### src/rtl/operand_register_file.sv
// Operand register file feeding the 2:1 operand mux: two registered read ports (A -> in0,
// B -> in1), one synchronous write port, and same-edge write-to-read bypass.
module operand_register_file #(
   parameter int unsigned dataWidth = 8,
   parameter int unsigned addrWidth = 2
) (
   input  logic                 clk,
   input  logic                 reset_n,
   input  logic                 writeEnable,
   input  logic [addrWidth-1:0] writeAddr,
   input  logic [dataWidth-1:0] writeData,
   input  logic                 readEnable,
   input  logic [addrWidth-1:0] readAddrA,
   input  logic [addrWidth-1:0] readAddrB,
   output logic [dataWidth-1:0] readDataA,
   output logic [dataWidth-1:0] readDataB,
   output logic                 readValid
);

   localparam int unsigned NumRegs = 2 ** addrWidth;

   logic [dataWidth-1:0] r_regs [NumRegs];
   logic [dataWidth-1:0] r_read_data_a;
   logic [dataWidth-1:0] r_read_data_b;
   logic                 r_read_valid;

   logic                 w_bypass_a;
   logic                 w_bypass_b;
   logic [dataWidth-1:0] w_next_a;
   logic [dataWidth-1:0] w_next_b;

   // A read of the register being written this edge must see the new value.
   always_comb begin
      w_bypass_a = writeEnable && (writeAddr == readAddrA);
      w_bypass_b = writeEnable && (writeAddr == readAddrB);
      w_next_a   = w_bypass_a ? writeData : r_regs[readAddrA];
      w_next_b   = w_bypass_b ? writeData : r_regs[readAddrB];
   end

   always_ff @(posedge clk or negedge reset_n) begin
      if (!reset_n) begin
         for (int i = 0; i < NumRegs; i++) begin
            r_regs[i] <= '0;
         end
      end else if (writeEnable) begin
         r_regs[writeAddr] <= writeData;
      end
   end

   always_ff @(posedge clk or negedge reset_n) begin
      if (!reset_n) begin
         r_read_data_a <= '0;
         r_read_data_b <= '0;
         r_read_valid  <= 1'b0;
      end else begin
         r_read_valid <= readEnable;
         if (readEnable) begin
            r_read_data_a <= w_next_a;
            r_read_data_b <= w_next_b;
         end
      end
   end

   assign readDataA = r_read_data_a;
   assign readDataB = r_read_data_b;
   assign readValid = r_read_valid;

endmodule

### config.mk
export PLATFORM = ihp-sg13g2
export DESIGN_NAME = operand_register_file
export DESIGN_NICKNAME = d
export VERILOG_FILES = /design/src/rtl/operand_register_file.sv
export SDC_FILE = /design/constraint.sdc
export NUM_CORES = 1
export LEC_CHECK = 0
export BUFFER_PORTS_ARGS = -buffer_cell sg13g2_buf_1
export CAP_MARGIN = 30
export CORE_ASPECT_RATIO = 1.4
export CORE_MARGIN = 20
export CORE_UTILIZATION = 30
export DETAILED_ROUTE_END_ITERATION = 6
export SLEW_MARGIN = 40
export SYNTH_ARGS = -nofsm -noshare
export SYNTH_HDL_FRONTEND = slang
export SYNTH_SLANG_ARGS = --single-unit
### constraint.sdc
create_clock -name clk -period 2.8 [get_ports clk]
set_clock_uncertainty 0.1 [all_clocks]
set_input_delay 0.7 -clock clk [delete_from_list [all_inputs] [get_ports clk]]
set_output_delay 0.7 -clock clk [all_outputs]
set_load 0.05 [all_outputs]
; ---- Yosys cells after proc, flatten, opt, wreduce, memory -nomap -nowiden
; Index checks and enable logic that the tools add are counted.
[classes]
addsub = 0
bitwise_logic = 3
shifts = 0
magnitude_cmp = 4
n_eq_ne = 2
mux = 11
div_mod_pow = 0
n_mul = 0
reduce_logical = 3
[ops]
columns = op, count
row1 = $mux 8, 7
row2 = $bmux 8 s2, 2
row3 = $bwmux 32, 1
row4 = $demux 8 s2, 1
row5 = $ge 3x3->1 const B, 3
row6 = $not 2->3, 3
row7 = $eq 2x2->1, 2
row8 = $logic_and 1x1->1, 3
row9 = $lt 3x1->1 const B, 1
[totals]
regBits = 49
output_inout_bits = 17
latch_bits = 0
n_memories = 0
mem_bits_rw = 0
mem_bits_ro = 0

; ---- Depth between registers and ports, before layout
; Gate-level depths: netlist of the first run.
[depth]
ltp_word = 6
ltp_mapped = 5
depth_no_buf = 4

; ---- Least setup slack after synthesis of the first run
; OpenSTA, ideal clock, no wires.
[synth_timing]
kind = input -> register
startpoint = in writeEnable
endpoint = reg r_regs[16] in the netlist's numbering
cell_stages = 3
arrival_ps = 1222
setup_ps = 122
setup_slack_ps = 1357
path_buffers = 0
path_cell_list = inv_1 nor3_2 mux2_1
[synth_lines]
columns = element, line
row1 = "start, declared", 9  ; input logic writeEnable,
row2 = "end signal, assigned by index", 46  ; r_regs[writeAddr] <= writeData;
row3 = "end, declared", 22  ; logic [dataWidth-1:0] r_regs [NumRegs];

; ---- Worst setup path after layout of the first run
[layout_timing]
startpoint = in writeAddr[1]
endpoint = reg r_regs[5] in the netlist's numbering
[layout_between]
elab_chain_len = 6
[layout_rtl]
columns = element, line
row1 = "start, declared", 10  ; input logic [addrWidth-1:0] writeAddr,
row2 = $not 2->3 (implied by the code) (*), 46
row3 = $ge 3x3->1 (implied by the code) or $lt 3x1->1 (tied branches), 46
row4 = $logic_and 1x1->1 (implied by the code), 46
row5 = $mux 8 (implied by the code), 46
row6 = $demux 8 s2 (*), 46
row7 = $bwmux 32 (*), 46
; Every way passes the cells marked *; elsewhere a longest branch is shown, timed or not.
; A chain may end at the register's enable or synchronous reset.

==> results of run 1 <==
[power by group through the flow]
| stage | clock network, µW | registers (µW) | logic [µW] |
|---|---|---|---|
| 2_1_floorplan | 0 | 1240 | 166 |
| 3_3_place_gp | 0 | 1170 | 314 |
| 3_5_place_dp | 0 | 1180 | 318 |
| 4_1_cts | 430 | 1170 | 319 |
| 5_1_grt | 454 | 1180 | 340 |
| 6_report | 424 | 1170 | 314 |
[layer usage]
layer	GRT usage (%)	vias to the layer above	share of wire, %
Metal5	0	-	0
Metal4	0	0	0.91
Metal3	6.933	22	44
Metal2	11.79	715	55
Metal1	-	803	-
[metrics by stage]
step / hold slack (ns) / worst slack, ns / cell area, µm²
2_1_floorplan: 0.2084 / 1.357 / 4458
3_3_place_gp: 0.2184 / 0.9329 / 4560
3_5_place_dp: 0.2224 / 0.9260 / 4560
4_1_cts: 0.2325 / 1.126 / 4810
5_1_grt: 0.2406 / 1.049 / 4810
6_report: 0.2293 / 1.146 / 4810
[path summary, 6_finish.rpt]
path	end	from	slack, ns	cells past startpoint
max in group asynchronous	readDataB[3]	reset_n	1.26	4
worst min register to register	r_regs[20]	r_regs[20]	0.23	1
min in group asynchronous	r_regs[2]	reset_n	0.68	1
worst max-delay path	r_regs[5]	writeAddr[1]	1.15	3
worst min-delay path	r_regs[20]	r_regs[20]	0.23	1
worst max register to register	readDataB[1]	r_regs[9]	2.06	3
[critical path, delay by kind of cell]
family / cells / cell delay, ns
simple gates: 1 / 0.53
buf+inv: 1 / 0.14
mux: 1 / 0.24
[final cells by class]
| class | count | area share, % |
|---|---|---|
| inverter | 19 | 2.150 |
| sequential | 49 | 49.91 |
| timing repair buffer | 48 | 7.280 |
| clock inverter | 7 | 0.7922 |
| clock buffer | 9 | 4.413 |
| multi-input combinational | 95 | 35.46 |
[logic make-up after synthesis]
logic type	Yosys count	share of synthesized area [%]
xor+xnor	4	1.303
buf+inv	27	7.897
flops	49	53.85
mux	48	26.70
compound gates	32	7.151
simple gates	11	3.094
[state kept, by name, indices dropped and copies added (netlist names)]
name       flops
readValid      1
readDataB      8
r_regs        32
readDataA      8
[placed cells by master (no fill, tap or decap)]
master and instances:
o21ai_1 16, nor3_1 2, nor3_2 4, mux4_1 16, nand3_1 2, inv_1 26
buf_8 9, buf_1 47, nand2b_2 2, buf_2 1, mux2_1 32, dfrbpq_1 49
nand2_1 1, a22oi_1 16, xor2_1 4
[synthesized netlist by cell type]
cell,number
xor2_1,4
nand2b_2,2
mux2_1,32
mux4_1,16
buf_1,3
o21ai_1,16
buf_16,5
nand3_1,2
nand2_1,1
dfrbpq_1,49
nor3_1,2
inv_1,19
a22oi_1,16
nor3_2,4
==> results.cfg, run 1 <==
[run_status]
status = complete, no violations

[critical_path]
worst_path_max_delay_cell = nand3_1
cp-end-kind = flip-flop
arrival_ns = 1.61
cp_max_fo = 8
crit_path_cell_trace = buf_1, nand3_1, mux2_1
path_class = input pin to flip-flop
required_ns = 2.75
max_stage_delay_ns = 0.53
startpoint_type = input pin

[die]
die_w_um = 143.0
core_um2 = 14370
initial_core_util_pct = 31.03
die_y_um = 184.2
rows = 37
taps = 0
ios = 35
die_area_um2 = 26350

[pwr]
clock_power_share_pct = 22.2
p_total_uw = 1907
combPwrFrac_pct = 16.5
internal_power_uw = 1490
p_sw_share_pct = 21.82
ir_drop_mv = 1.813
p_per_area_nw_per_um2 = 396.4
p_leak_uw = 0.6202
p_sw_uw = 416.1
p_seq_share_pct = 61.3

[clocking]
clkSinkCount = 49
postCtsSetupRepairBufs = 0
holdBufCountCts = 0
ctsRootBufferMaster = buf_8
numCtsBuffers = 9
cts.clk_slew.worst_paths_ns = 0.03
clock_latency_ns = 0.18
cts_max_path_buffers = 2
htree_levels = 3
cts_tree = built
cts_resized = 0

[route]
via_per_inst = 6.784
totalWireLength_um = 8359
vias = 1540
route.metal4.wl_um = 76
firstDrtPassIters = 4
avgRoutedWirePerCell_um = 36.82
drc = 0
drtAntennaViolNets = 0
first_iter_violations = 95
metal2_length_um = 4567
dr_wl_metal3_um = 3714

[synth]
synth_area_um2 = 4458
yosysWarnings = 1
synth_top_cell_by_area = dfrbpq_1
avgSynthCellArea_um2 = 26.07
synth_area_leaders = dfrbpq_1, mux4_1, mux2_1
synth_fp_nets = 189
synth_cells = 171
ys_seq_elements = 49
ys_types = 14
synth_seq_area_share_pct = 53.85
synth_top_area_share_pct = 53.85

[timing]
worst_pin_slew_ns = 0.5890
drv_fanout = 0
finalCriticalPeriod_ns = 1.654
fmax_mhz = 604.5
hold_viol_final = 0
min_period_over_period_pct = 59.09
rsz0062_at_grt = false
slew_headroom_pct = 76.51
drv_slew = 0
fin_setup_tns_ns = 0
setup_violations = 0

[final_layout]
seq_area_um2 = 2400
multi_input_area_um2 = 1706
fin_cells = 227
area_delta_synth_final_pct = 7.896
final_util_pct = 33.48
fillerInstances = 932
n_antenna_cell = 0
layout-drive-gt1-share_pct = 7.048
fin_nets = 240

[global_routing]
grt_pass1_wl_um = 12610
grt_pass1_vias = 1700
overflow = 0
grt_max_degree = 9
antenna_found_initial = 0
grtUsageTotal_pct = 4.553

[placed_design]
portBuffers = 34
place.gp.congestion = 0.4970
dp.cells = 211
dp_hpwl_um = 6051

[job]
drv_cap = 0

[min_path]
hold_path_class = flip-flop to flip-flop
No activity file was read; power rests on OpenSTA's default activity.
==> run 2, diff against run 1 <==
==> constraint.sdc (replaced) <==
create_clock -name clk -period 1.5 [get_ports clk]
set_clock_uncertainty 0.1 [all_clocks]
set_input_delay 0.375 -clock clk [delete_from_list [all_inputs] [get_ports clk]]
set_output_delay 0.375 -clock clk [all_outputs]
set_load 0.05 [all_outputs]
==> run 2 against run 1 <==
Compared with the run above: first-iteration DRC count shrank 42%; flip-flop and latch count unchanged; die area stayed put; critical path type unchanged; routed wire length is 0.49% higher; cell count rose by 4.4%; hold slack improved by 0.0014 ns; register-to-register slack got worse by 1.3 ns; critical path depth rose by 2.
==> results.cfg, run 2 (synthesis gave the netlist of run 1 again) <==
[run_status]
status = complete, no violations

[timing]
fmax_mhz = 841.5
worst_slack_ns = 0.3116
setup_violations = 0
drv_fanout = 0
worst_pin_slew_ns = 0.2395
hold_viol_final = 0
slew_headroom_pct = 90.45
min_period_over_period_pct = 79.22
rsz0062_at_grt = false
drv_slew = 0
finalCriticalPeriod_ns = 1.188
fin_setup_tns_ns = 0

[placed_design]
portBuffers = 34
place.gp.congestion = 0.4973
dp_hpwl_um = 6412
dp_slack_ns = 0.1339

[pwr]
p_per_area_nw_per_um2 = 726.3
ir_drop_mv = 4.942
p_leak_uw = 0.6164
p_seq_share_pct = 61.4
combPwrFrac_pct = 16.6
p_sw_share_pct = 21.88
p_sw_uw = 780.2
internal_power_uw = 2785
p_total_uw = 3566
clock_power_share_pct = 22.0

[clocking]
cts_max_path_buffers = 2
clock_latency_ns = 0.17
numCtsBuffers = 9
cts.clk_slew.worst_paths_ns = 0.03
postCtsSetupRepairBufs = 0
cts_resized = 0
holdBufCountCts = 0
clkSinkCount = 49
cts_tree = built
ctsRootBufferMaster = buf_8
htree_levels = 3

[final_layout]
layout_commonest_cell = buf_1
area_delta_synth_final_pct = 10.13
final_util_pct = 34.18
mostFrequentLayoutCells = buf_1, dfrbpq_1, mux2_1
fin_nets = 250
largest-register = r_regs
layout-drive-gt1-share_pct = 9.705
largest_reg_flops = 32
n_antenna_cell = 0

[critical_path]
startpoint_type = input pin
critPathCapture = readDataB[2]
worst_path_max_delay_cell = nand2b_2
r2r_setup_slack_ns = 0.76
arrival_ns = 1.13
path_class = input pin to flip-flop
critPathLaunch = writeAddr[1]
crit_path_cell_trace = buf_1, xor2_1, nor3_1, nand2b_2, o21ai_1
ff2ff_path_depth = 3
cp_max_fo = 8
rr_endpoint = readDataA[7]
max_stage_delay_ns = 0.22
r2r-start = r_regs[15]
cp-end-kind = flip-flop
required_ns = 1.44

[die]
taps = 0
die_w_um = 143.0
die_area_um2 = 26350
ios = 35
die_y_um = 184.2
core_um2 = 14370
initial_core_util_pct = 31.03
rows = 37

[job]
drv_cap = 0

[global_routing]
grt_max_degree = 9
grt_busiest_layer = Metal2
metal4_usage_pct = 0
grtUsageTotal_pct = 4.642
grt.metal3_usage_pct = 7.002
grt_pass1_wl_um = 12790
overflow = 0
antenna_found_initial = 0
metal2_usage_pct = 12.11
grt_pass1_vias = 1683

[route]
route.metal4.wl_um = 180
vias = 1571
first_iter_violations = 55
totalWireLength_um = 8400
drc = 0
avgRoutedWirePerCell_um = 35.44
firstDrtPassIters = 4
metal2_length_um = 4537
dr_wl_metal3_um = 3682
via_per_inst = 6.629
drtAntennaViolNets = 0

[min_path]
hold_path_class = flip-flop to flip-flop
==> run 2: final cells by class <==
type                       instances  area, µm²
clock buffer                       9      212.3
sequential                        49       2400
multi-input combinational         95       1706
timing repair buffer              58      450.0
clock inverter                     7      38.10
inverter                          19      103.4
fill                             917       9457
==> run 2: worst min path at each step <==
stage / startpoint / to / cells after the start
floorplan: r_regs[16] / r_regs[16] / 1
global placement: r_regs[27] / r_regs[27] / 1
detailed placement: r_regs[30] / r_regs[30] / 1
CTS: r_regs[24] / r_regs[24] / 1
global route: r_regs[0] / r_regs[0] / 1
finish: r_regs[26] / r_regs[26] / 1
==> run 2: routing by layer <==
layer | up-vias | part of all wire, %
Metal5 | - | 0
Metal2 | 725 | 54
Metal3 | 27 | 44
Metal1 | 819 | -
Metal4 | 0 | 2.1
==> run 2: power by group through the flow <==
stage	Combinational [µW]	Clock [µW]	Sequential, µW
after floorplan	310	0	2320
after global placement	592	0	2200
after detailed placement	599	0	2200
after CTS	600	803	2190
after global routing	637	847	2210
final	593	786	2190
==> run 2: critical path: cells and delay by family <==
family / cells / cell delay, ns
xor+xnor: 1 / 0.19
compound gates: 1 / 0.14
buf+inv: 1 / 0.14
simple gates: 2 / 0.29
==> run 2: through the flow <==
step / std cells / hold slack, ns / area, µm²
after floorplan: 171 / 0.2084 / 4458
after global placement: 221 / 0.2181 / 4659
after detailed placement: 221 / 0.2221 / 4659
after CTS: 237 / 0.2320 / 4910
after global routing: 237 / 0.2409 / 4910
final: 237 / 0.2307 / 4910
==> run 3, diff against run 2 <==
--- a/config.mk
+++ b/config.mk
@@ -5,6 +5,7 @@
 export SDC_FILE = /design/constraint.sdc
 export NUM_CORES = 1
 export LEC_CHECK = 0
+export ABC_AREA = 1
 export BUFFER_PORTS_ARGS = -buffer_cell sg13g2_buf_1
 export CAP_MARGIN = 30
 export CORE_ASPECT_RATIO = 1.4
==> constraint.sdc (replaced) <==
create_clock -name clk -period 0.98 [get_ports clk]
set_clock_uncertainty 0.1 [all_clocks]
set_input_delay 0.245 -clock clk [delete_from_list [all_inputs] [get_ports clk]]
set_output_delay 0.245 -clock clk [all_outputs]
set_load 0.05 [all_outputs]
==> run 3 against run 2 <==
Compared with the run above: critical path depth up 2; worst setup slack worse by 0.26 ns; clock power up 54%; utilization up 3.1 points; largest power group unchanged; critical endpoint is now readDataB[0]; synthesized cell count up 110%; area after synthesis up 9.5%; first-iteration DRC count rose to 3.9 times the previous value; highest routed layer unchanged; routed wire length up 31%; largest cell class unchanged; global-route usage up 0.99 points.
==> results.cfg, run 3 <==
[global_routing]
overflow = 0
grtUsageTotal_pct = 5.636
grt_pass1_vias = 2645
grt_max_degree = 9
grt_pass1_wl_um = 17510
antenna_found_initial = 0

[route]
via_per_inst = 5.969
firstDrtPassIters = 4
drc = 0
vias = 2662
first_iter_violations = 216
totalWireLength_um = 10980
avgRoutedWirePerCell_um = 24.62
drtAntennaViolNets = 0

[clocking]
htree_levels = 3
cts.clk_slew.worst_paths_ns = 0.03
clock_latency_ns = 0.18
cts_tree = built
clkSinkCount = 49
numCtsBuffers = 9
ctsRootBufferMaster = buf_8
cts_max_path_buffers = 2

[critical_path]
rr_endpoint = readDataB[0]
path_class = input pin to flip-flop
r2r-start = r_regs[16]
r2r_setup_slack_ns = 0.16
arrival_ns = 0.89
ff2ff_path_depth = 6
cp-end-kind = flip-flop
required_ns = 0.94
critPathLaunch = writeEnable
startpoint_type = input pin
cp_max_fo = 8

[job]
drv_cap = 0

[final_layout]
fillerInstances = 1055
n_antenna_cell = 0
area_delta_synth_final_pct = 21.04
layout_commonest_cell = nand2_1
mostFrequentLayoutCells = nand2_1, nand3_1, buf_1
largest-register = r_regs
largest_reg_flops = 32
layout-drive-gt1-share_pct = 12.33
fin_nets = 459

[die]
ios = 35
taps = 0
rows = 39
die_area_um2 = 28220
initial_core_util_pct = 30.79
die_y_um = 190.9
die_w_um = 147.8
core_um2 = 15850

[pwr]
p_per_area_nw_per_um2 = 901.1
ir_drop_mv = 15.56
p_leak_uw = 0.6445

[synth]
ys_seq_elements = 49
synth_cells = 353
synth_most_common_cell = nand2_1
synth_top_area_share_pct = 49.18
yosysWarnings = 1
ys_types = 15
synth_commonest_cells = nand2_1, nand3_1, dfrbpq_1
synth_area_um2 = 4881
synth_fp_nets = 371
synth_ff_type = dfrbpq_1
avgSynthCellArea_um2 = 13.83
synth_area_leaders = dfrbpq_1, nand2_1, nand3_1
synth_top_cell_by_area = dfrbpq_1
synth_seq_area_share_pct = 49.18

[timing]
finalCriticalPeriod_ns = 0.9310
worst_pin_slew_ns = 0.2420
hold_viol_final = 0
drv_fanout = 0
drv_slew = 0
slew_headroom_pct = 90.35
rsz0062_at_grt = true
whs_ns = 0.1900
setup_violations = 0
fin_setup_tns_ns = 0
fmax_mhz = 1074
min_period_over_period_pct = 95.00

[placed_design]
place.gp.congestion = 0.4905
dp_hpwl_um = 9014
portBuffers = 34

[min_path]
holdPathEnd = readDataA[2]
min_from = readDataA[2]
hold_depth = 2
hold_path_class = flip-flop to flip-flop

[run_status]
status = complete, no violations
==> run 3: cell count changes after synthesis, moves of 6 or more <==
cell     change
a22oi_1     -16
buf_1        +7
inv_1        -6
mux2_1      -32
mux4_1      -16
nand2_1    +164
nand3_1     +66
o21ai_1     +16
==> run 3: power breakdown <==
group,internal [µW],switching (µW)
sequential,3080,139
combinational,316,577
clock,697,508
total,4100,1230
==> run 3: repair_timing <==
action / in CTS / in global routing
endpoints found under the setup margin: 7 / 16
gates resized for setup: 7 / 14
setup buffers: 1 / 0
pin swaps: 0 / 7
hold buffers: 0 / 0
==> run 3: area by class of cell <==
| type | count | area, µm² | area share (%) |
|---|---|---|---|
| sequential | 49 | 2400 | 40.63 |
| multi-input combinational | 272 | 2199 | 37.22 |
| timing repair buffer | 94 | 961.6 | 16.28 |
| clock buffer | 9 | 212.3 | 3.593 |
| inverter | 15 | 96.16 | 1.628 |
| clock inverter | 7 | 38.10 | 0.6450 |
==> run 3: critical path, stage by stage <==
cell and delay [ns]:
buf_1 0.12, nand3_1 0.13, nand2_2 0.06, buf_2 0.12, nand3_1 0.10, nand3_1 0.07, nand2_1 0.05
==> run 3: worst max path at each step <==
stage,to,depth (start not counted)
after floorplan,readDataB[0],6
after global routing,readDataB[5],7
final,readDataB[0],7
after detailed placement,readDataA[6],9
after CTS,readDataB[6],9
after global placement,readDataA[6],9
==> run 3: per-stage QoR <==
step | worst slack (ns) | area [µm²] | utilization [%] | power [µW] | cells
floorplan | -0.07616 | 4881 | - | 3787 | 353
global placement | -0.2492 | 5554 | 35.04 | 4101 | 429
detailed placement | -0.2539 | 5554 | 35.04 | 4121 | 429
CTS | 0.002145 | 5844 | 36.87 | 5347 | 446
global route | -0.007334 | 5908 | 37.27 | 5548 | 446
finish | 0.04900 | 5908 | 37.27 | 5323 | 446
==> run 3: layer usage <==
metal	wire length (µm)	GRT usage, %
Metal5	0	0
Metal4	1176	0.2471
Metal3	4132	7.285
Metal2	5670	16.16
==> run 3: logic make-up after synthesis <==
group / synth area share [%]
DFF: 49.18
xor gates and xnor gates: 0.5948
and+or+nand+nor: 38.29
buffers and inverters: 5.985
AOI/OAI and AO/OA: 5.948
